Note: the PDK is modified. The flow below ran on ASAP7 with modified .lib files, in which the cells' delays, pin capacitances and power were randomly rescaled. The results are therefore not those of the original ASAP7. The other PDK files (.lef, .gds, wire RC) are unchanged.

### config.mk
export PLATFORM = asap7
export DESIGN_NAME = lfsr_fill_ctrl_flat
export DESIGN_NICKNAME = d
export VERILOG_FILES = /design/src/rtl/lfsr_fill_ctrl_if.sv /design/src/rtl/lfsr_fill_ctrl.sv /design/src/flat_wrapper.sv
export SDC_FILE = /design/constraint.sdc
export NUM_CORES = 1
export LEC_CHECK = 0
export BC_NLDM_LIB_FILES = /design/modified/asap7sc7p5t_AO_RVT_FF_nldm_211120.lib /design/modified/asap7sc7p5t_INVBUF_RVT_FF_nldm_220122.lib /design/modified/asap7sc7p5t_OA_RVT_FF_nldm_211120.lib /design/modified/asap7sc7p5t_SIMPLE_RVT_FF_nldm_211120.lib /design/modified/asap7sc7p5t_SEQ_RVT_FF_nldm_220123.lib
export BUFFER_PORTS_ARGS = -buffer_cell BUFx2_ASAP7_75t_R
export CAP_MARGIN = 10
export CORE_ASPECT_RATIO = 1.4
export CORE_UTILIZATION = 58
export CORNER = BC
export DETAILED_ROUTE_END_ITERATION = 8
export PLACE_DENSITY = 0.88
export SYNTH_ARGS = -nofsm -noshare
export SYNTH_HDL_FRONTEND = slang
export SYNTH_SLANG_ARGS = --single-unit
### constraint.sdc
# times in ps, capacitances in fF
create_clock -name clk -period 430 [get_ports clk]
set_clock_uncertainty 20 [all_clocks]
set_input_delay 86 -clock clk [delete_from_list [all_inputs] [get_ports clk]]
set_output_delay 86 -clock clk [all_outputs]
set_load 2 [all_outputs]
### src/rtl/lfsr_fill_ctrl_if.sv
// Fill-controller bus: run request and stall from the master side,
// status and RAM write port from the controller (slave) side.
interface lfsr_fill_ctrl_if #(
    parameter int DATA_W = 12,
    parameter int ADDR_W = 6
);
    logic              start;
    logic [DATA_W-1:0] seed;
    logic [ADDR_W-1:0] len;
    logic              hold;
    logic              busy;
    logic              done;
    logic              en;
    logic [ADDR_W-1:0] w_addr;
    logic [DATA_W-1:0] w_data;

    modport master (
        output start, seed, len, hold,
        input  busy, done, en, w_addr, w_data
    );

    modport slave (
        input  start, seed, len, hold,
        output busy, done, en, w_addr, w_data
    );
endinterface

### src/rtl/lfsr_fill_ctrl.sv
// LFSR RAM fill controller: writes len+1 pseudorandom words to addresses
// 0..len, one per unstalled cycle, then pulses done.
//
// state | meaning
// IDLE  | waiting for start; registers hold their last values
// FILL  | one write per cycle while hold is low; LFSR and address advance
// DONE  | one-cycle done pulse, then back to IDLE unconditionally
module lfsr_fill_ctrl #(
    parameter int                DATA_W   = 12,
    parameter int                ADDR_W   = 6,
    parameter logic [DATA_W-1:0] SEED_ALT = 12'hACE
) (
    input  logic               clk,
    input  logic               rst_n,
    lfsr_fill_ctrl_if.slave    bus
);

    typedef enum logic [1:0] {
        IDLE = 2'd0,
        FILL = 2'd1,
        DONE = 2'd2
    } state_t;

    state_t            state, state_nxt;
    logic [DATA_W-1:0] lfsr, lfsr_nxt;
    logic [ADDR_W-1:0] addr, addr_nxt;
    logic [ADDR_W-1:0] last, last_nxt;
    logic              feedback;

    // Taps 12,6,4,1 give a maximal-length sequence; an all-zero seed is
    // replaced by SEED_ALT so the register can never lock up at zero.
    assign feedback = lfsr[11] ^ lfsr[5] ^ lfsr[3] ^ lfsr[0];

    // State register.
    always_ff @(posedge clk or negedge rst_n) begin
        if (!rst_n) begin
            state <= IDLE;
        end else begin
            state <= state_nxt;
        end
    end

    // Datapath registers: LFSR word, write address and captured last address.
    always_ff @(posedge clk or negedge rst_n) begin
        if (!rst_n) begin
            lfsr <= SEED_ALT;
            addr <= '0;
            last <= '0;
        end else begin
            lfsr <= lfsr_nxt;
            addr <= addr_nxt;
            last <= last_nxt;
        end
    end

    // Next-state and datapath update; the address stops at last instead of
    // incrementing so a full-depth run never wraps back to zero.
    always_comb begin
        state_nxt = state;
        lfsr_nxt  = lfsr;
        addr_nxt  = addr;
        last_nxt  = last;
        unique case (state)
            IDLE: begin
                if (bus.start) begin
                    lfsr_nxt  = (bus.seed == '0) ? SEED_ALT : bus.seed;
                    addr_nxt  = '0;
                    last_nxt  = bus.len;
                    state_nxt = FILL;
                end
            end
            FILL: begin
                if (!bus.hold) begin
                    lfsr_nxt = {lfsr[DATA_W-2:0], feedback};
                    if (addr == last) begin
                        state_nxt = DONE;
                    end else begin
                        addr_nxt = addr + ADDR_W'(1);
                    end
                end
            end
            DONE: begin
                state_nxt = IDLE;
            end
            default: begin
                state_nxt = IDLE;
            end
        endcase
    end

    // Outputs decode from registers only; hold is the sole input that reaches
    // an output, so a stall suppresses the write in the same cycle.
    always_comb begin
        bus.en     = (state == FILL) && !bus.hold;
        bus.busy   = (state != IDLE);
        bus.done   = (state == DONE);
        bus.w_addr = addr;
        bus.w_data = lfsr;
    end

    // The LFSR must never reach the lock-up value.
    a_lfsr_nonzero: assert property (@(posedge clk) disable iff (!rst_n)
        lfsr != '0);

    // Within a run the write address never passes the captured last address.
    a_addr_bound: assert property (@(posedge clk) disable iff (!rst_n)
        (state == FILL) |-> (addr <= last));

endmodule

### src/flat_wrapper.sv
// flat-port wrapper written by rule: the top's interface ports become plain ports
module lfsr_fill_ctrl_flat 
#(
    parameter int                DATA_W   = 12,
    parameter int                ADDR_W   = 6,
    parameter logic [DATA_W-1:0] SEED_ALT = 12'hACE
)
  (clk, rst_n, bus_start, bus_seed, bus_len, bus_hold, bus_busy, bus_done, bus_en, bus_w_addr, bus_w_data);
  lfsr_fill_ctrl_if #(.DATA_W(DATA_W), .ADDR_W(ADDR_W)) bus_i ();
  input  logic clk;
  input  logic rst_n;
  input wire logic [$bits(bus_i.start)-1:0] bus_start;
  input wire logic [$bits(bus_i.seed)-1:0] bus_seed;
  input wire logic [$bits(bus_i.len)-1:0] bus_len;
  input wire logic [$bits(bus_i.hold)-1:0] bus_hold;
  output wire logic [$bits(bus_i.busy)-1:0] bus_busy;
  output wire logic [$bits(bus_i.done)-1:0] bus_done;
  output wire logic [$bits(bus_i.en)-1:0] bus_en;
  output wire logic [$bits(bus_i.w_addr)-1:0] bus_w_addr;
  output wire logic [$bits(bus_i.w_data)-1:0] bus_w_data;
  assign bus_i.start = bus_start;
  assign bus_i.seed = bus_seed;
  assign bus_i.len = bus_len;
  assign bus_i.hold = bus_hold;
  assign bus_busy = bus_i.busy;
  assign bus_done = bus_i.done;
  assign bus_en = bus_i.en;
  assign bus_w_addr = bus_i.w_addr;
  assign bus_w_data = bus_i.w_data;
  lfsr_fill_ctrl #(.DATA_W(DATA_W), .ADDR_W(ADDR_W), .SEED_ALT(SEED_ALT)) u_core (.clk(clk), .rst_n(rst_n), .bus(bus_i));
endmodule
### asap7_excerpts/config.mk
# Some lines of asap7/config.mk
# The design's config.mk overrides what is set with ?=.
export DONT_USE_CELLS          = *x1p*_ASAP7* *xp*_ASAP7*
export DONT_USE_CELLS          += SDF* ICG*
export IO_PLACER_H             ?= M4
export IO_PLACER_V             ?= M5
export PLACE_DENSITY ?= 0.60
export MIN_ROUTING_LAYER       ?= M2
export MIN_CLK_ROUTING_LAYER   ?= M4
export MAX_ROUTING_LAYER       ?= M7
### asap7_excerpts/tech.lef
# Some lines of asap7/lef/asap7_tech_1x_201209.lef
LAYER M1
  TYPE ROUTING ;
  DIRECTION VERTICAL ;
  PITCH 0.036 ;
  WIDTH 0.018 ;
END M1
LAYER M2
  TYPE ROUTING ;
  DIRECTION HORIZONTAL ;
  WIDTH 0.018 ;
  PITCH 0.045 0.036 ;
END M2
LAYER M3
  TYPE ROUTING ;
  DIRECTION VERTICAL ;
  PITCH 0.036 ;
  WIDTH 0.018 ;
END M3
LAYER M4
  TYPE ROUTING ;
  DIRECTION HORIZONTAL ;
  PITCH 0.048 ;
  WIDTH 0.024 ;
END M4
LAYER M5
  TYPE ROUTING ;
  DIRECTION VERTICAL ;
  PITCH 0.048 ;
  WIDTH 0.024 ;
END M5
LAYER M6
  TYPE ROUTING ;
  DIRECTION HORIZONTAL ;
  PITCH 0.064 ;
  WIDTH 0.032 ;
END M6
LAYER M7
  TYPE ROUTING ;
  DIRECTION VERTICAL ;
  PITCH 0.064 ;
  WIDTH 0.032 ;
  TYPE ROUTING ;
  DIRECTION VERTICAL ;
END M7
# Some lines of asap7/lef/asap7sc7p5t_28_R_1x_220121a.lef
SITE asap7sc7p5t
  CLASS CORE ;
  SIZE 0.054 BY 0.270 ;
END asap7sc7p5t
### asap7_excerpts/setRC.tcl
# Some lines of asap7/setRC.tcl
# Resistance in kohm and capacitance in fF, per um of wire. Final timing uses extracted values instead.
set_layer_rc -layer M2 -resistance 4.62311E-02 -capacitance 1.84542E-01
set_layer_rc -layer M3 -resistance 3.63251E-02 -capacitance 1.53955E-01
set_layer_rc -layer M4 -resistance 2.03083E-02 -capacitance 1.89434E-01
set_layer_rc -layer M5 -resistance 1.93005E-02 -capacitance 1.71593E-01
set_layer_rc -layer M6 -resistance 1.18619E-02 -capacitance 1.76146E-01
set_layer_rc -layer M7 -resistance 1.25311E-02 -capacitance 1.47030E-01
set_wire_rc -signal -resistance 3.23151E-02 -capacitance 1.73323E-01
set_wire_rc -clock -resistance 5.13971E-02 -capacitance 1.44549E-01
### asap7_excerpts/modified/cells.lib
/* Modified .lib (not the original ASAP7 values) */
/* Excerpt of the modified library that the flow read. Cells: for some kinds of gate, the type with
   the most total area after synthesis of run 1. It also covers part of the worst setup path after
   synthesis of run 1. Delay tables are given for some arcs of that path, cut to the rows and
   columns near its slews and loads. Where several tables fit an arc's edges, the slowest sets its
   delay; tables that set no delay on this path are left out. Further tables are examples, with
   their first few index points only. All files have the units and conditions of the first. Other
   cells, attributes and tables are omitted. */
/* /design/modified/asap7sc7p5t_AO_RVT_FF_nldm_211120.lib (modified) */
library (asap7sc7p5t_AO_RVT_FF_nldm_211120) {
  delay_model : table_lookup;
  capacitive_load_unit (1,ff);
  leakage_power_unit : "1pW";
  time_unit : "1ps";
  voltage_unit : "1V";
  nom_voltage : 0.77;
  lu_table_template (delay_template_7x7_x1) {
    variable_1 : input_net_transition;
    variable_2 : total_output_net_capacitance;
  }
  power_lut_template (power_template_7x7_x1) {
    variable_1 : input_transition_time;
    variable_2 : total_output_net_capacitance;
  }
  cell (AO21x1_ASAP7_75t_R) {
    area : 0.08748;
    leakage_power () {
      value : 205.038;
    }
    pin (Y) {
      direction : output;
      function : "(A1 * A2) + (B)";
      internal_power () {
        related_pin : "B";
        when : "(!A1 * !A2)";
        rise_power (power_template_7x7_x1) {
          index_1 ("5, 10");
          index_2 ("0.72, 1.44, 2.88");
          values ( \
            "0.146984, 0.153899, 0.159896", \
            "0.139927, 0.145617, 0.151824" \
          );
        }
      }
    }
    pin (A1) {
      direction : input;
      capacitance : 0.682009;
      rise_capacitance : 0.682009;
      fall_capacitance : 0.672757;
    }
    pin (A2) {
      direction : input;
      capacitance : 0.69759;
      rise_capacitance : 0.69759;
      fall_capacitance : 0.697401;
    }
    pin (B) {
      direction : input;
      capacitance : 0.697909;
      rise_capacitance : 0.6895;
      fall_capacitance : 0.697909;
    }
  }
  cell (AO21x2_ASAP7_75t_R) {
    area : 0.10206;
    pin (Y) {
      direction : output;
      function : "(A1 * A2) + (B)";
      timing () {
        related_pin : "B";
        timing_sense : positive_unate;
        timing_type : combinational;
        when : "(!A1 * !A2)";
        cell_rise (delay_template_7x7_x1) {
          index_1 ("10, 20");
          index_2 ("1.44, 2.88");
          values ( \
            "16.9222, 19.7051", \
            "20.3229, 23.0911" \
          );
        }
      }
    }
    pin (A1) {
      direction : input;
      capacitance : 0.681599;
      rise_capacitance : 0.681599;
      fall_capacitance : 0.674198;
    }
    pin (A2) {
      direction : input;
      capacitance : 0.699114;
      rise_capacitance : 0.69903;
      fall_capacitance : 0.699114;
    }
    pin (B) {
      direction : input;
      capacitance : 0.699392;
      rise_capacitance : 0.691478;
      fall_capacitance : 0.699392;
    }
  }
}
/* /design/modified/asap7sc7p5t_INVBUF_RVT_FF_nldm_220122.lib (modified) */
library (asap7sc7p5t_INVBUF_RVT_FF_nldm_211120) {
  lu_table_template (delay_template_7x7_x1) {
    variable_1 : input_net_transition;
    variable_2 : total_output_net_capacitance;
  }
  cell (BUFx6f_ASAP7_75t_R) {
    area : 0.1458;
    leakage_power () {
      value : 344.428;
    }
    pin (Y) {
      direction : output;
      function : "A";
      timing () {
        related_pin : "A";
        timing_sense : positive_unate;
        timing_type : combinational;
        cell_rise (delay_template_7x7_x1) {
          index_1 ("5, 10, 20");
          index_2 ("2.88, 5.76");
          values ( \
            "19.4525, 22.4082", \
            "22.194, 25.1348", \
            "26.6053, 29.5802" \
          );
        }
      }
    }
    pin (A) {
      direction : input;
      capacitance : 1.38649;
      rise_capacitance : 1.38649;
      fall_capacitance : 1.3828;
    }
  }
  cell (INVx1_ASAP7_75t_R) {
    area : 0.04374;
    leakage_power () {
      value : 41.7487;
    }
    pin (Y) {
      direction : output;
      function : "!A";
      timing () {
        related_pin : "A";
        timing_sense : negative_unate;
        timing_type : combinational;
        cell_rise (delay_template_7x7_x1) {
          index_1 ("5, 10");
          index_2 ("0.72, 1.44, 2.88");
          values ( \
            "6.17767, 8.52665, 13.1263", \
            "7.93568, 10.5269, 15.1058" \
          );
        }
      }
    }
    pin (A) {
      direction : input;
      capacitance : 0.55381;
      rise_capacitance : 0.553779;
      fall_capacitance : 0.55381;
    }
  }
}
/* /design/modified/asap7sc7p5t_OA_RVT_FF_nldm_211120.lib (modified) */
library (asap7sc7p5t_OA_RVT_FF_nldm_211120) {
  lu_table_template (delay_template_7x7_x1) {
    variable_1 : input_net_transition;
    variable_2 : total_output_net_capacitance;
  }
  power_lut_template (power_template_7x7_x1) {
    variable_1 : input_transition_time;
    variable_2 : total_output_net_capacitance;
  }
  cell (OA222x2_ASAP7_75t_R) {
    area : 0.17496;
    leakage_power () {
      value : 211.094;
    }
    pin (Y) {
      direction : output;
      function : "(A1 * B1 * C1) + (A1 * B1 * C2) + (A1 * B2 * C1) + (A1 * B2 * C2) + (A2 * B1 * C1) + (A2 * B1 * C2) + (A2 * B2 * C1) + (A2 * B2 * C2)";
      timing () {
        related_pin : "A1";
        timing_sense : positive_unate;
        timing_type : combinational;
        cell_rise (delay_template_7x7_x1) {
          index_1 ("5, 10");
          index_2 ("1.44, 2.88, 5.76");
          values ( \
            "30.7885, 34.7105, 41.1442", \
            "32.3704, 36.2813, 42.7197" \
          );
        }
      }
      internal_power () {
        related_pin : "C2";
        when : "(!A1 * A2 * !B1 * B2 * !C1)";
        rise_power (power_template_7x7_x1) {
          index_1 ("5, 10");
          index_2 ("1.44, 2.88");
          values ( \
            "0.171912, 0.1726", \
            "0.169479, 0.170045" \
          );
        }
      }
    }
    pin (A1) {
      direction : input;
      capacitance : 0.809532;
      rise_capacitance : 0.80929;
      fall_capacitance : 0.809532;
    }
    pin (A2) {
      direction : input;
      capacitance : 0.755608;
      rise_capacitance : 0.745839;
      fall_capacitance : 0.755608;
    }
    pin (B1) {
      direction : input;
      capacitance : 0.754079;
      rise_capacitance : 0.754079;
      fall_capacitance : 0.745569;
    }
    pin (B2) {
      direction : input;
      capacitance : 0.697599;
      rise_capacitance : 0.695921;
      fall_capacitance : 0.697599;
    }
    pin (C1) {
      direction : input;
      capacitance : 0.758431;
      rise_capacitance : 0.758431;
      fall_capacitance : 0.749537;
    }
    pin (C2) {
      direction : input;
      capacitance : 0.717029;
      rise_capacitance : 0.715763;
      fall_capacitance : 0.717029;
    }
  }
}
/* /design/modified/asap7sc7p5t_SIMPLE_RVT_FF_nldm_211120.lib (modified) */
library (asap7sc7p5t_SIMPLE_RVT_FF_nldm_250407) {
  lu_table_template (delay_template_7x7) {
    variable_1 : input_net_transition;
    variable_2 : total_output_net_capacitance;
  }
  cell (AND3x4_ASAP7_75t_R) {
    area : 0.20412;
    cell_leakage_power : 362.178;
    leakage_power () {
      value : 362.178;
    }
    pin (Y) {
      direction : output;
      function : "(A * B * C)";
    }
    pin (A) {
      direction : input;
      capacitance : 1.21549;
      rise_capacitance : 1.21322;
      fall_capacitance : 1.21549;
    }
    pin (B) {
      direction : input;
      capacitance : 1.1656;
      rise_capacitance : 1.1656;
      fall_capacitance : 1.12944;
    }
    pin (C) {
      direction : input;
      capacitance : 1.20533;
      rise_capacitance : 1.20533;
      fall_capacitance : 1.16794;
    }
  }
  cell (AND4x2_ASAP7_75t_R) {
    area : 0.11664;
    pin (Y) {
      direction : output;
      function : "(A * B * C * D)";
      timing () {
        related_pin : "A";
        timing_sense : positive_unate;
        timing_type : combinational;
        cell_fall (delay_template_7x7) {
          index_1 ("20, 40, 80");
          index_2 ("5.76, 11.52");
          values ( \
            "33.6907, 43.9322", \
            "40.1679, 50.5576", \
            "48.738, 59.2171" \
          );
        }
      }
    }
    pin (A) {
      direction : input;
      capacitance : 0.73567;
      rise_capacitance : 0.73446;
      fall_capacitance : 0.73567;
    }
    pin (B) {
      direction : input;
      capacitance : 0.687279;
      rise_capacitance : 0.687279;
      fall_capacitance : 0.675042;
    }
    pin (C) {
      direction : input;
      capacitance : 0.684731;
      rise_capacitance : 0.684731;
      fall_capacitance : 0.672097;
    }
    pin (D) {
      direction : input;
      capacitance : 0.70459;
      rise_capacitance : 0.70459;
      fall_capacitance : 0.690896;
    }
  }
  cell (NAND2x1_ASAP7_75t_R) {
    area : 0.08748;
    cell_leakage_power : 135.822;
    leakage_power () {
      value : 135.822;
    }
    pin (Y) {
      direction : output;
      function : "(!A) + (!B)";
    }
    pin (A) {
      direction : input;
      capacitance : 0.992662;
      rise_capacitance : 0.992662;
      fall_capacitance : 0.961685;
    }
    pin (B) {
      direction : input;
      capacitance : 0.994106;
      rise_capacitance : 0.992625;
      fall_capacitance : 0.994106;
    }
  }
  cell (NAND2x2_ASAP7_75t_R) {
    area : 0.1458;
    pin (Y) {
      direction : output;
      function : "(!A) + (!B)";
      timing () {
        related_pin : "A";
        timing_sense : negative_unate;
        timing_type : combinational;
        cell_rise (delay_template_7x7) {
          index_1 ("10, 20, 40");
          index_2 ("1.44, 2.88, 5.76, 11.52");
          values ( \
            "10.0965, 12.2888, 16.5455, 24.8873", \
            "13.2032, 15.8273, 20.2683, 28.6362", \
            "17.6876, 21.0624, 26.8534, 36.1984" \
          );
        }
      }
    }
    pin (A) {
      direction : input;
      capacitance : 1.93116;
      rise_capacitance : 1.93116;
      fall_capacitance : 1.87329;
    }
    pin (B) {
      direction : input;
      capacitance : 2.04402;
      rise_capacitance : 2.04051;
      fall_capacitance : 2.04402;
    }
  }
  cell (NOR2x1_ASAP7_75t_R) {
    area : 0.08748;
    cell_leakage_power : 96.3331;
    leakage_power () {
      value : 96.3331;
    }
    pin (Y) {
      direction : output;
      function : "(!A * !B)";
      timing () {
        related_pin : "A";
        timing_sense : negative_unate;
        timing_type : combinational;
        cell_rise (delay_template_7x7) {
          index_1 ("5, 10");
          index_2 ("0.72, 1.44");
          values ( \
            "8.23732, 10.5307", \
            "9.71692, 12.0835" \
          );
        }
      }
    }
    pin (A) {
      direction : input;
      capacitance : 0.904235;
      rise_capacitance : 0.873783;
      fall_capacitance : 0.904235;
    }
    pin (B) {
      direction : input;
      capacitance : 0.916478;
      rise_capacitance : 0.916478;
      fall_capacitance : 0.914851;
    }
  }
  cell (OR4x1_ASAP7_75t_R) {
    area : 0.10206;
    cell_leakage_power : 170.042;
    leakage_power () {
      value : 170.042;
    }
    pin (Y) {
      direction : output;
      function : "(A) + (B) + (C) + (D)";
      timing () {
        related_pin : "A";
        timing_sense : positive_unate;
        timing_type : combinational;
        cell_rise (delay_template_7x7) {
          index_1 ("5, 10, 20");
          index_2 ("0.72, 1.44, 2.88");
          values ( \
            "10.1698, 12.2696, 16.2076", \
            "11.6229, 13.7252, 17.6747", \
            "13.6259, 15.7701, 19.7533" \
          );
        }
      }
    }
    pin (A) {
      direction : input;
      capacitance : 0.532113;
      rise_capacitance : 0.532113;
      fall_capacitance : 0.530858;
    }
    pin (B) {
      direction : input;
      capacitance : 0.497052;
      rise_capacitance : 0.487737;
      fall_capacitance : 0.497052;
    }
    pin (C) {
      direction : input;
      capacitance : 0.495991;
      rise_capacitance : 0.485729;
      fall_capacitance : 0.495991;
    }
    pin (D) {
      direction : input;
      capacitance : 0.510659;
      rise_capacitance : 0.499503;
      fall_capacitance : 0.510659;
    }
  }
  cell (TIEHIx1_ASAP7_75t_R) {
    area : 0.04374;
    cell_leakage_power : 1.9805;
    leakage_power () {
      value : 1.9805;
    }
    pin (H) {
      direction : output;
      function : "1";
    }
  }
  cell (XNOR2x1_ASAP7_75t_R) {
    area : 0.17496;
    cell_leakage_power : 252.167;
    leakage_power () {
      value : 252.167;
    }
    pin (Y) {
      direction : output;
      function : "(A * B) + (!A * !B)";
      timing () {
        related_pin : "B";
        timing_sense : positive_unate;
        timing_type : combinational;
        when : "A";
        cell_fall (delay_template_7x7) {
          index_1 ("40, 80");
          index_2 ("0.72, 1.44, 2.88");
          values ( \
            "38.6232, 41.8038, 47.4981", \
            "49.1526, 52.4748, 58.2998" \
          );
        }
      }
    }
    pin (A) {
      direction : input;
      capacitance : 1.44585;
      rise_capacitance : 1.40746;
      fall_capacitance : 1.44585;
    }
    pin (B) {
      direction : input;
      capacitance : 1.46135;
      rise_capacitance : 1.44906;
      fall_capacitance : 1.46135;
    }
  }
}
/* /design/modified/asap7sc7p5t_SEQ_RVT_FF_nldm_220123.lib (modified) */
library (asap7sc7p5t_SEQ_RVT_FF_nldm_220123) {
  lu_table_template (delay_template_7x7) {
    variable_1 : input_net_transition;
    variable_2 : total_output_net_capacitance;
  }
  power_lut_template (passive_power_template_7x1) {
    variable_1 : input_transition_time;
  }
  cell (DFFASRHQNx1_ASAP7_75t_R) {
    area : 0.37908;
    leakage_power () {
      value : 377.529;
    }
    pin (QN) {
      direction : output;
      function : "IQN";
      timing () {
        related_pin : "CLK";
        timing_sense : non_unate;
        timing_type : rising_edge;
        cell_fall (delay_template_7x7) {
          index_1 ("5, 10, 20");
          index_2 ("1.44, 2.88, 5.76, 11.52");
          values ( \
            "72.3889, 83.6943, 100.938, 128.747", \
            "75.1404, 86.4472, 103.686, 131.494", \
            "80.1453, 91.4674, 108.707, 136.51" \
          );
        }
      }
    }
    pin (CLK) {
      direction : input;
      capacitance : 0.407553;
      rise_capacitance : 0.407553;
      fall_capacitance : 0.407396;
      internal_power () {
        when : "(!D * !RESETN * !SETN * !QN)";
        rise_power (passive_power_template_7x1) {
          index_1 ("5, 10, 20");
          values ( \
            "0.38133, 0.375812, 0.370468" \
          );
        }
      }
    }
    pin (D) {
      direction : input;
      capacitance : 0.504977;
      rise_capacitance : 0.504977;
      fall_capacitance : 0.502614;
    }
    pin (RESETN) {
      direction : input;
      capacitance : 0.650356;
      rise_capacitance : 0.650356;
      fall_capacitance : 0.648245;
    }
    pin (SETN) {
      direction : input;
      capacitance : 0.943213;
      rise_capacitance : 0.941309;
      fall_capacitance : 0.943213;
    }
    ff (IQN,IQNN) {
      clear : "!SETN";
      clocked_on : "CLK";
      next_state : "!D";
      preset : "!RESETN";
    }
  }
}
Results with the modified .lib:
# [After elaboration in Yosys (flattened, before gate mapping)]
# Cells that the tools add are included.
[word_totals] inputBits=22 regBits=26 out_inout_bits=21 wordCells=37
[op_classes] eq_ne=7 muxes=12 n_reduce_logical=10 addsub=1 bitwise=3
[ops] operator="$mux 12" n=3
[ops] operator="$pmux 12 s2" n=1
[ops] operator="$mux 6" n=3
[ops] operator="$logic_not 12->1" n=1
[ops] operator="$pmux 6 s2" n=1
[ops] operator="$add 6x1->6 const B" n=1
[ops] operator="$eq 6x6->1" n=1
[ops] operator="$mux 2" n=3
[ops] operator="$ne 2x2->1 const B" n=3
[ops] operator="$reduce_and 3->1" n=2
[ops] operator="$pmux 2 s2" n=1
[ops] operator="$reduce_and 4->1" n=1
[ops] operator="$reduce_bool 2->1" n=2
[ops] operator="$xor 1x1->1" n=3
[ops] operator="$eq 2x1->1 const B" n=1
[ops] operator="$eq 2x2->1 const B" n=1
[ops] operator="$logic_not 2->1" n=1
[ops] operator="$ne 2x1->1 const B" n=1
[ops] operator="$reduce_and 2->1" n=1
[ops] operator="$logic_and 1x1->1" n=1
[ops] operator="$logic_not 1->1" n=1

# [Depth between registers and ports, before layout]
# Gate-level depths: netlist of run 1.
[depth] word_depth=5 mapped_depth=5 ltp_nobuf=5

# [Worst setup path before layout of run 1]
# Ideal clock, no wire load.
[synth_path] kind="register -> register" startpoint="reg u_core.addr[2], in the netlist u_core.bus.w_addr[2]" endpoint="reg u_core.addr[2], in the netlist u_core.bus.w_addr[2]" synth_period_minus_slack_ps=300.5 path_buffers=0 setup_time_ps=26.4 path_stages_with_launch=6 required_time_ps=383.6 slack_ps=129.5 arrival_time_ps=254.1 cell_sequence="DFFASRHQNx1 > XNOR2x1 > AND4x2 > NAND2x2 > AND5x1 > AO21x2"
[synth_between] elab_chain_len=4 word_cells_on_any_way=7 classes_between="1 x add/sub; 2 x eq/ne; 3 x mux; 1 x reduce/logical"
[synth_lines] element="start: declaration" line_no="lfsr_fill_ctrl.sv:26" text="logic [ADDR_W-1:0] addr, addr_nxt;"
[synth_lines] element="start signal: assignment" line_no="lfsr_fill_ctrl.sv:51" text="addr <= addr_nxt;"
[synth_lines] element="$add 6x1->6" line_no="lfsr_fill_ctrl.sv:78" text="addr_nxt = addr + ADDR_W'(1);"
[synth_lines] element="$mux 6" line_no="lfsr_fill_ctrl.sv:75" text="if (addr == last) begin"
[synth_lines] element="$mux 6" line_no="lfsr_fill_ctrl.sv:73" text="if (!bus.hold) begin"
[synth_lines] element="$pmux 6 s2" line_no="lfsr_fill_ctrl.sv:63" text="unique case (state)"
# Several ways; a longest one is shown, not always the timed one. The select of a mux whose other input is x is not followed.
# A chain may end at the register's enable or synchronous reset.

# [Worst setup path after layout of run 1]
[layout_path] startpoint="reg u_core.state[1]" endpoint="out bus_en"
[layout_between] elab_chain_len=2
[layout_lines] element="start: declaration" line_no="lfsr_fill_ctrl.sv:24" text="state_t state, state_nxt;"
[layout_lines] element="start signal: assignment" line_no="lfsr_fill_ctrl.sv:39" text="state <= state_nxt;"
[layout_lines] element="$eq 2x1->1" line_no="lfsr_fill_ctrl.sv:94" text="bus.en = (state == FILL) && !bus.hold;"
[layout_lines] element="$logic_and 1x1->1" line_no="lfsr_fill_ctrl.sv:94"
[layout_lines] element="end: declaration" line_no="flat_wrapper.sv:18" text="output wire logic [$bits(bus_i.en)-1:0] bus_en;"
# Every way passes these cells.

# [Cells and area after synthesis of run 1, for the excerpt's cell types]
[synth_cells_by_type] cell="DFFASRHQNx1" n=26 total_area_um2=9.856
[synth_cells_by_type] cell="AO21x1" n=18 total_area_um2=1.575
[synth_cells_by_type] cell="OA222x2" n=7 total_area_um2=1.225
[synth_cells_by_type] cell="XNOR2x1" n=6 total_area_um2=1.050
[synth_cells_by_type] cell="INVx1" n=20 total_area_um2=0.875
[synth_cells_by_type] cell="NOR2x1" n=9 total_area_um2=0.787
[synth_cells_by_type] cell="AO21x2" n=7 total_area_um2=0.714
[synth_cells_by_type] cell="NAND2x1" n=6 total_area_um2=0.525
[synth_cells_by_type] cell="BUFx6f" n=3 total_area_um2=0.437
[synth_cells_by_type] cell="AND3x4" n=2 total_area_um2=0.408
[synth_cells_by_type] cell="OR4x1" n=4 total_area_um2=0.408
[synth_cells_by_type] cell="NAND2x2" n=2 total_area_um2=0.292
[synth_cells_by_type] cell="AND4x2" n=1 total_area_um2=0.117
[synth_cells_by_type] cell="TIEHIx1" n=1 total_area_um2=0.044
[synth_cells_by_type] cell="types not in the excerpt (20)" n=37 total_area_um2=4.155
[synth_cells_by_type] cell="total" n=149 total_area_um2=22.468

# [Worst setup path after synthesis of run 1, arc by arc]
# Ideal clock, no wire load.
[synth_path_start] kind="register -> register" launch_clock_arrival_ps=0.0
[synth_path_arcs] cell="DFFASRHQNx1" pins="CLK -> QN" edge_in_out="rise -> fall" in_slew_ps=0.0 fanout=6 load_fF=4.51 arc_delay_ps=90.7
[synth_path_arcs] cell="XNOR2x1" pins="B -> Y" edge_in_out="fall -> fall" in_slew_ps=61.8 fanout=1 load_fF=0.74 arc_delay_ps=44.4
[synth_path_arcs] cell="AND4x2" pins="A -> Y" edge_in_out="fall -> fall" in_slew_ps=27.7 fanout=6 load_fF=5.80 arc_delay_ps=36.3
[synth_path_arcs] cell="NAND2x2" pins="A -> Y" edge_in_out="fall -> rise" in_slew_ps=25.7 fanout=5 load_fF=3.40 arc_delay_ps=18.2
[synth_path_arcs] cell="AND5x1" pins="E -> Y" edge_in_out="rise -> rise" in_slew_ps=20.8 fanout=1 load_fF=0.69 arc_delay_ps=46.1
[synth_path_arcs] cell="AO21x2" pins="B -> Y" edge_in_out="rise -> rise" in_slew_ps=19.5 fanout=1 load_fF=0.50 arc_delay_ps=18.4
[synth_capture] arrival_time_ps=254.1 required_time_ps=383.6 slack_ps=129.5

Results with the modified .lib:
==> results of run 1 <==
## stage by stage
step / hold WS, ps / total power [W] / util, % / area [um^2] / setup slack [ps]
after floorplan: 19.8 / 0.000495 / - / 23.6 / 130
after global placement: 47.7 / 0.000546 / 75.4 / 27.4 / 110
after detailed placement: 48.2 / 0.000553 / 75.4 / 27.4 / 105
after CTS: 7.31 / 0.000587 / 76.5 / 27.8 / 24.4
after global routing: 4.01 / 0.000603 / 76.5 / 27.8 / 16.5
final: 8.00 / 0.000588 / 76.5 / 27.8 / 22.3
## worst paths after layout
| kind | end | slack [ps] | cells after the start |
|---|---|---|---|
| setup / recovery | bus_en | 22 | 2 |
| hold / removal | u_core.last[4] | 8 | 2 |
| setup reg to reg | u_core.bus.w_data[0] | 95 | 4 |
| hold reg to reg | u_core.bus.w_data[10] | 50 | 1 |
| max in group asynchronous | u_core.bus.w_data[1] | 279 | 2 |
| min in group asynchronous | u_core.bus.w_data[4] | 22 | 2 |
## flip-flops by register name, indices dropped and copies added, names as in the netlist
register / flops
u_core.last: 6
u_core.bus.w_addr: 6
u_core.state: 2
u_core.bus.w_data: 12
## area by class of cell
| class | count | area [um^2] | area share, % |
|---|---|---|---|
| Timing Repair Buffer | 43 | 3.13 | 11.3 |
| Tap cell | 52 | 1.52 | 5.45 |
| Clock buffer | 4 | 0.335 | 1.20 |
| Tie cell | 26 | 1.14 | 4.09 |
| Inverter | 21 | 0.933 | 3.35 |
| Multi-Input combinational cell | 95 | 10.9 | 39.2 |
| Sequential cell | 26 | 9.86 | 35.4 |
## power groups by stage
stage	combinational (W)	sequential, W	clock, W
6_report	0.000333	0.000218	0.0000363
3_3_place_gp	0.000326	0.000219	0
4_1_cts	0.000333	0.000217	0.0000368
5_1_grt	0.000345	0.000220	0.0000385
3_5_place_dp	0.000332	0.000221	0
2_1_floorplan	0.000283	0.000213	0
## per-layer routing
layer / up-vias / global-route usage (%) / part of all wire [%]
M3: 145 / 20.0 / 56
M5: 0 / 2.80 / 4.2
M4: 24 / 2.34 / 11
M6: 0 / 0 / 0
M7: - / 0 / 0
M1: 619 / - / -
M2: 924 / 16.9 / 29
## logic make-up (layout without fill, tap and decap cells)
family	Yosys count	in the layout
AO/OA/AOI/OAI	47	47
XOR/XNOR	8	8
buffers and inverters	27	68
flip-flops	26	26
other	1	26
AND/OR/NAND/NOR	40	40
## cells in the final DEF, fill, tap and decap left out, types with 4 or more instances in the layout
master / count
BUFx2: 46
DFFASRHQNx1: 26
TIEHIx1: 26
INVx1: 20
AO21x1: 18
NOR2x1: 9
OA222x2: 7
AO21x2: 7
NAND2x1: 6
XNOR2x1: 6
AOI21x1: 5
OA211x2: 5
OR4x1: 4
==> run summary, run 1 <==
Status = complete, no violations
Simple-gate share of the synthesized area = 19.0%
Int Power = 0.000361 W
Initial DRC count = 37
CTS-repair resized insts = 0
Finished Layout Cells = 267
Max Root-Sink Buffers = 2
Post-synthesis cell type count = 34
Hold path startpoint = bus_len[4]
Area contributors post-synth = DFFASRHQNx1 (44%), AO21x1 (7.0%), OA222x2 (5.5%)
Clk pwr share = 6.2%
Total Die Area = 68.0 um^2
First-pass GRT wire length = 769 um
Worst-path clk slew = 47 ps
Critical Path Start Type = register
Post-DR wirelength/cell = 1.79 um
Vias per cell = 6.41
Vias in the first global route = 1682
Sw Share = 38.6%
Max-Cap Viols = 0
Largest family of logic cells by synthesized area = compound AO/OA/AOI/OAI gates
Antenna Cells = 0
Area grow syn2layout = 23.9%
CTS tree = built
Core ar. = 36.4 um^2
Vias post-DR = 1712
Postcts setup bufs = 0
Wire length on M3 = 265 um
Main flop type after synthesis = DFFASRHQNx1
Crit end category = output port
Final worst-path cycle share = 94.8%
Share of cells above drive strength 1 = 38.6%
FF-to-FF Start = u_core.state[1]
RSZ-0062 raised after global routing = no
Die X = 7.26 um
P_sw = 0.000227 W
Worst-Skew Late Latency = 64 ps
Post-synthesis compound-gate area fraction = 23.5%
Area share of the largest cell type after synthesis = 43.9%
CP Class = register to output port
#FFs+latches synth = 26
Slowest cell delay on critical path = 124 ps
Hpwl dp = 379 um
FMAX = 2450 MHz
Buffers added on ports = 42
XOR/XNOR Fraction of Synth Area = 6.10%
Clk root buf = BUFx2
Largest net degree at the start of global routing = 27
Total negative slack = 0 ps
Adder-Cell Fraction of Synth Area = 0%
Worst path required time = 324 ps
Worst path cell trace = AND3x4, BUFx2
TritonRoute pass-1 iters = 2
Final Max Slew Viols = 0
Hold_buf cts = 1
WP data arrival = 302 ps
Number of I/O pins = 43
Sequential area share after synthesis = 43.9%
M4 WL post-DR = 54 um
Cell count after synthesis = 149
Hold WC Path Type = input port to register
Slew headroom = 57.9%
Tot GR Track Use = 8.76%
Die Y = 9.36 um
Routed WL = 477 um
CP Launch Point = u_core.state[1]
# rows = 26
Worst Tran Pin Value = 135 ps
Nets = 238
DRT M2 WL = 136 um
Leading area contributor after synthesis = DFFASRHQNx1
Most frequent cells after synthesis = DFFASRHQNx1 (26), INVx1 (20), AO21x1 (18)
Placed Cells = 262
Sequential share of power = 37.1%
VDD IR max = 0.00868 V
CP delay by family, top = flip-flops
Total clock sinks = 26
Final Setup Violations = 0
Post-synth design cell area = 22.5 um^2
Synth Warn # = 1
Top-count cell post-synth = DFFASRHQNx1
Avg Synthesized Cell Area = 0.151 um^2
Final hold violations = 0
Pwr per Cell Area = 21100 nW/um^2
Fillers = 201
Async set-reset flop share out of synthesis = 100%
Routed Antenna Nets = 0
CP bufs+invs = 1
Grt total ovfl = 0
Worst path slowest cell = DFFASRHQNx1
GPL Wtd Cong = 0.504
Comb pwr share = 56.7%
TritonCTS buffer count = 3
DRC = 0
P_leak = 25.2 nW
Min Clock Period, post-route = 408 ps
Initial Util = 61.7%
Worst-path fanout max = 16
H-tree depth = 1
No activity file was read; power rests on OpenSTA's default activity.
==> run 2, diff against run 1 <==
Settings changed: ABC_AREA set to 1, CORE_UTILIZATION 58 to 60, CTS_CLUSTER_DIAMETER set to 25, PLACE_DENSITY 0.88 to 0.89.
Results with the modified .lib:
==> run 2 against run 1 <==
  * Flip-flop and latch count is the same
  * Final cell count grew 22%
  * Sequential share of layout area is 4.6 points lower
  * Die area rose by 11%
  * Synthesized cell count up 37%
  * Routed wire length decreased by 3.8%
  * Synthesized area up 18%
  * Power up 2.7%
  * Largest power group unchanged
==> run summary, run 2 <==
Commonest non-fill, non-tap cell in the layout = NAND2x1
Grt total ovfl = 0
GPL Wtd Cong = 0.522
Main flop type after synthesis = DFFASRHQNx1
Worst-path fanout max = 19
Max Root-Sink Buffers = 2
Total negative slack = 0 ps
Total Die Area = 75.1 um^2
Vias in the first global route = 1827
Post-DR wirelength/cell = 1.41 um
Pwr per Cell Area = 18900 nW/um^2
Crit end category = output port
VDD IR max = 0.00724 V
Post-synth design cell area = 26.5 um^2
M4 WL post-DR = 37 um
#FFs+latches synth = 26
First-pass GRT wire length = 777 um
Area of the multi-input gates = 14.7 um^2
P_leak = 30.3 nW
Finished Layout Cells = 326
Antenna Cells = 0
Sequential area share after synthesis = 37.2%
Top-count cell post-synth = NAND2x1
WP data arrival = 301 ps
Vias per cell = 5.58
H-tree depth = 1
Worst-path clk slew = 53 ps
Slew headroom = 58.1%
# rows = 28
Total Power = 0.000603 W
Fillers = 231
CTS tree = built
Final Max Slew Viols = 0
Initial DRC count = 37
Post-synthesis compound-gate area fraction = 8.58%
M4 GRT Util = 2.24%
Sw Share = 42.5%
Max FFs per register = 12
Sequential share of power = 33.8%
Clk pwr share = 5.8%
FMAX = 2460 MHz
CP Class = register to output port
Cell count after synthesis = 204
Adder-Cell Fraction of Synth Area = 0%
Top Usage Layer GRT = M3
Largest net degree at the start of global routing = 27
XOR/XNOR Fraction of Synth Area = 3.03%
Async set-reset flop share out of synthesis = 100%
Worst-Skew Late Latency = 67 ps
P_sw = 0.000257 W
Most frequent cells after synthesis = NAND2x1 (57), NOR2x1 (31), DFFASRHQNx1 (26)
Clk root buf = BUFx2
Register area = 9.86 um^2
Final worst-path cycle share = 94.6%
Wire length on M3 = 257 um
Tot GR Track Use = 7.77%
Critical Path Start Type = register
Hpwl dp = 374 um
Die Y = 9.86 um
Leading area contributor after synthesis = DFFASRHQNx1
Initial Util = 63.0%
Share of cells above drive strength 1 = 28.9%
TritonRoute pass-1 iters = 3
CTS-repair resized insts = 0
Max-Cap Viols = 0
Largest family of logic cells by synthesized area = simple AND/OR/NAND/NOR gates
Commonest cells after routing, fill and taps aside = NAND2x1 (57), BUFx2 (46), NOR2x1 (31), DFFASRHQNx1 (26), TIEHIx1 (26)
RSZ-0062 raised after global routing = no
Area share of the largest cell type after synthesis = 37.2%
Comb pwr share = 60.4%
M2 Use GR = 14.9%
Synth Warn # = 1
Nets = 293
Placed Cells = 321
Vias post-DR = 1818
Min Clock Period, post-route = 407 ps
TritonCTS buffer count = 3
Int Power = 0.000347 W
Status = complete, no violations
Avg Synthesized Cell Area = 0.130 um^2
Area grow syn2layout = 20.5%
DRC = 0
DRT M2 WL = 145 um
Die X = 7.62 um
Worst path required time = 324 ps
Worst Tran Pin Value = 134 ps
Buffers added on ports = 42
Core ar. = 42.0 um^2
Routed WL = 459 um
Simple-gate share of the synthesized area = 43.9%
Total clock sinks = 26
Final Setup Violations = 0
Hold WC Path Type = input port to register
Number of I/O pins = 43
Final hold violations = 0
GR Util M3 = 17.8%
Post-synthesis cell type count = 28
Area contributors post-synth = DFFASRHQNx1 (37%), NAND2x1 (19%), NOR2x1 (10%)
Routed Antenna Nets = 0
run 2: cell count changes after synthesis, moves of 4 or more:
cell / before / now
NAND2x1: 6 / 57
NOR2x1: 9 / 31
AO21x2: 7 / 0
OA21x2: 1 / 8
OA222x2: 7 / 0
XNOR2x1: 6 / 0
NAND2x2: 2 / 7
NAND3x1: 0 / 5
OA211x2: 5 / 0
AND3x1: 0 / 4
AO21x1: 18 / 14
AOI21x1: 5 / 1
XOR2x2: 0 / 4
run 2: what timing repair did:
action / CTS / global route
setup buffers: 0 / 0
hold buffers: 1 / 0
hold endpoints to repair: 16 / 0
run 2: path summary, 6_finish.rpt:
check                                startpoint              endpoint  slack (ps)  depth (start not counted)
max in group asynchronous                 rst_n  u_core.bus.w_data[6]         285                          2
max                             u_core.state[1]                bus_en          23                          3
min in group asynchronous                 rst_n  u_core.bus.w_addr[1]          19                          2
min reg2reg                u_core.bus.w_data[6]  u_core.bus.w_data[6]          63                          3
min                                  bus_len[1]        u_core.last[1]           2                          2
max reg2reg                     u_core.state[1]  u_core.bus.w_addr[5]          59                          7
run 2: cells by family (layout without fill, tap and decap cells):
kind of cell              after synthesis  count (layout)
DFF                                    26              26
xor gates and xnor gates                5               5
other                                   1              26
AOI/OAI and AO/OA                      24              24
and+or+nand+nor                       118             118
buffers and inverters                  30              71
run 2: stage by stage:
step	hold slack, ps	instance area, um^2	utilization (%)	setup WS, ps
6_report	2.37	31.9	76.0	23.4
5_1_grt	0.0519	31.9	76.0	11.8
4_1_cts	3.44	31.9	76.0	23.2
3_5_place_dp	61.3	31.6	75.1	78.0
3_3_place_gp	61.6	31.6	75.1	85.5
2_1_floorplan	19.8	27.6	-	118
run 2: metal layers:
metal / part of all wire (%) / vias to the layer above
M7: 0 / -
M4: 8.1 / 23
M2: 32 / 971
M5: 3.9 / 0
M6: 0 / 0
M1: - / 731
M3: 56 / 93
run 2: power by group through the flow:
stage | Sequential [W] | Combinational (W) | Clock, W
6_report | 0.000204 | 0.000364 | 0.0000350
5_1_grt | 0.000208 | 0.000381 | 0.0000367
4_1_cts | 0.000204 | 0.000366 | 0.0000345
3_5_place_dp | 0.000207 | 0.000365 | 0
3_3_place_gp | 0.000206 | 0.000362 | 0
2_1_floorplan | 0.000201 | 0.000319 | 0
run 2: final cells by class:
| cell class | count | area share [%] |
|---|---|---|
| Clock inverter | 1 | 0.228 |
| Multi-Input combinational cell | 147 | 46.1 |
| Tap cell | 56 | 5.11 |
| Sequential cell | 26 | 30.9 |
| Clock buffer | 3 | 0.685 |
| Tie cell | 26 | 3.56 |
| Inverter | 24 | 3.70 |
| Timing Repair Buffer | 43 | 9.81 |
run 2: worst max-delay path, stage by stage (launching register included):
cell         delay (ps)
DFFASRHQNx1         114
NAND2x2              56
NOR2x2               24
BUFx2                38
==> run 3, diff against run 2 <==
Settings changed: BUFFER_PORTS_ARGS -buffer_cell BUFx2_ASAP7_75t_R to -buffer_cell BUFx4_ASAP7_75t_R.
Results with the modified .lib:
==> run 3 against run 2 <==
  * Hold slack gained 11 ps
  * Via count shrank 1.6%
  * Fmax shrank 1.1%
  * Clock power shrank 5%
  * Cell area grew 3.8%
  * Power grew 2.6%
  * Critical endpoint unchanged
==> run summary, run 3 (synthesized netlist as in run 2, its figures left out) <==
Status = complete, no violations
FF-to-FF Start = u_core.state[1]
Slew headroom = 73.0%
CP Class = register to output port
Number of I/O pins = 43
Nets = 293
GPL Wtd Cong = 0.540
Die X = 7.62 um
TritonCTS buffer count = 3
M2 Use GR = 14.3%
Total negative slack = 0 ps
Initial Util = 63.0%
Vias post-DR = 1789
# rows = 28
Worst path slowest cell = DFFASRHQNx1
Largest net degree at the start of global routing = 27
Worst-Skew Late Latency = 65 ps
Initial DRC count = 9
Area grow syn2layout = 25.1%
Min Clock Period, post-route = 411 ps
Top Usage Layer GRT = M3
Max-Cap Viols = 0
CTS tree = built
Worst path required time = 324 ps
First-pass GRT wire length = 758 um
CP Launch Point = u_core.state[1]
Clk root buf = BUFx2
Final hold violations = 0
R2r endpoint = u_core.bus.w_addr[5]
Vias in the first global route = 1818
M4 GRT Util = 2.62%
Pwr per Cell Area = 18700 nW/um^2
CTS-repair resized insts = 0
Die Y = 9.86 um
Max FFs per register = 12
Area after DPL = 32.8 um^2
TritonRoute pass-1 iters = 2
FMAX = 2430 MHz
Worst-path fanout max = 19
Finished Layout Cells = 326
H-tree depth = 1
Vias per cell = 5.49
P_leak = 32.1 nW
Routed WL = 445 um
Hold WC Path Type = input port to asynchronous set/reset pin
Worst path cell trace = NAND2x2, NOR2x2, BUFx4
Commonest cells after routing, fill and taps aside = NAND2x1 (57), BUFx4 (42), NOR2x1 (31), DFFASRHQNx1 (26), TIEHIx1 (26)
Post-DR wirelength/cell = 1.37 um
Final Setup Violations = 0
Slowest cell delay on critical path = 113 ps
Postcts setup bufs = 0
FF-to-FF path depth = 7
Buffers added on ports = 42
GR Util M3 = 17.3%
Routed Antenna Nets = 0
Antenna Cells = 0
Share of cells above drive strength 1 = 28.9%
Hpwl dp = 364 um
Fillers = 227
Reg2reg setup slack = 58 ps
Core ar. = 42.0 um^2
Final Max Slew Viols = 0
Tot GR Track Use = 7.60%
Critical Path Start Type = register
Commonest non-fill, non-tap cell in the layout = NAND2x1
Grt total ovfl = 0
Crit end category = output port
Worst Tran Pin Value = 86.4 ps
Final worst-path cycle share = 95.6%
DRC = 0
Total Die Area = 75.1 um^2
Design area = 33.2 um^2
WP data arrival = 305 ps
VDD IR max = 0.00794 V
Total clock sinks = 26
Worst-path clk slew = 50 ps
Max Root-Sink Buffers = 2
Placed Cells = 321
RSZ-0062 raised after global routing = no
==> run 3: changes by cell type in the layout (fill, tap and decap cells not counted) <==
cell	previous run	this run
BUFx2	46	4
BUFx4	0	42
==> run 3: worst max path at each step <==
stage / slack, ps / cells after the start / end
after detailed placement: 74 / 7 / u_core.bus.w_addr[5]
after CTS: 16 / 3 / bus_en
after global placement: 78 / 7 / u_core.bus.w_addr[5]
after floorplan: 118 / 7 / u_core.bus.w_data[7]
final: 19 / 3 / bus_en
after global routing: 6 / 3 / bus_en
==> run 3: stage by stage <==
stage	worst slack, ps	hold slack, ps	util, %	power [W]
after floorplan	118	19.8	-	0.000520
after CTS	15.8	13.4	78.9	0.000623
after global routing	6.13	9.14	78.9	0.000643
after global placement	77.6	61.4	78.0	0.000586
after detailed placement	74.4	61.1	78.0	0.000590
final	19.0	13.6	78.9	0.000619
==> run 3: worst max-delay path: cells and delay by family (launching register included) <==
| kind | cells | cell delay, ps |
|---|---|---|
| buffers and inverters | 1 | 46 |
| AND/OR/NAND/NOR | 2 | 80 |
| flip-flops | 1 | 113 |
==> run 3: where the power goes <==
part           switching [W]   total, W  leakage (nW)  internal, W
logic               0.000191   0.000382          26.0     0.000191
clock network      0.0000246  0.0000333         0.235   0.00000871
registers          0.0000389   0.000204          5.82     0.000165
==> run 3: what timing repair did <==
item                       in CTS  in global routing
hold buffers                    1                  0
hold endpoints to repair       19                  0
setup endpoints to repair       0                  0
==> run 3: layout make-up <==
type | count | area (um^2) | share of cell area [%]
Multi-Input combinational cell | 147 | 14.7 | 44.4
Sequential cell | 26 | 9.86 | 29.7
Timing Repair Buffer | 43 | 4.36 | 13.1
Tap cell | 56 | 1.63 | 4.92
Inverter | 24 | 1.18 | 3.56
Tie cell | 26 | 1.14 | 3.43
Clock buffer | 3 | 0.219 | 0.659
Clock inverter | 1 | 0.0729 | 0.220
==> run 3: layer usage <==
layer	vias to the layer above	wire, um	share of wire (%)
M2	948	145	33
M7	-	0	0
M6	0	0	0
M4	23	34	7.6
M3	87	247	56
M1	731	-	-
M5	0	18	4.0
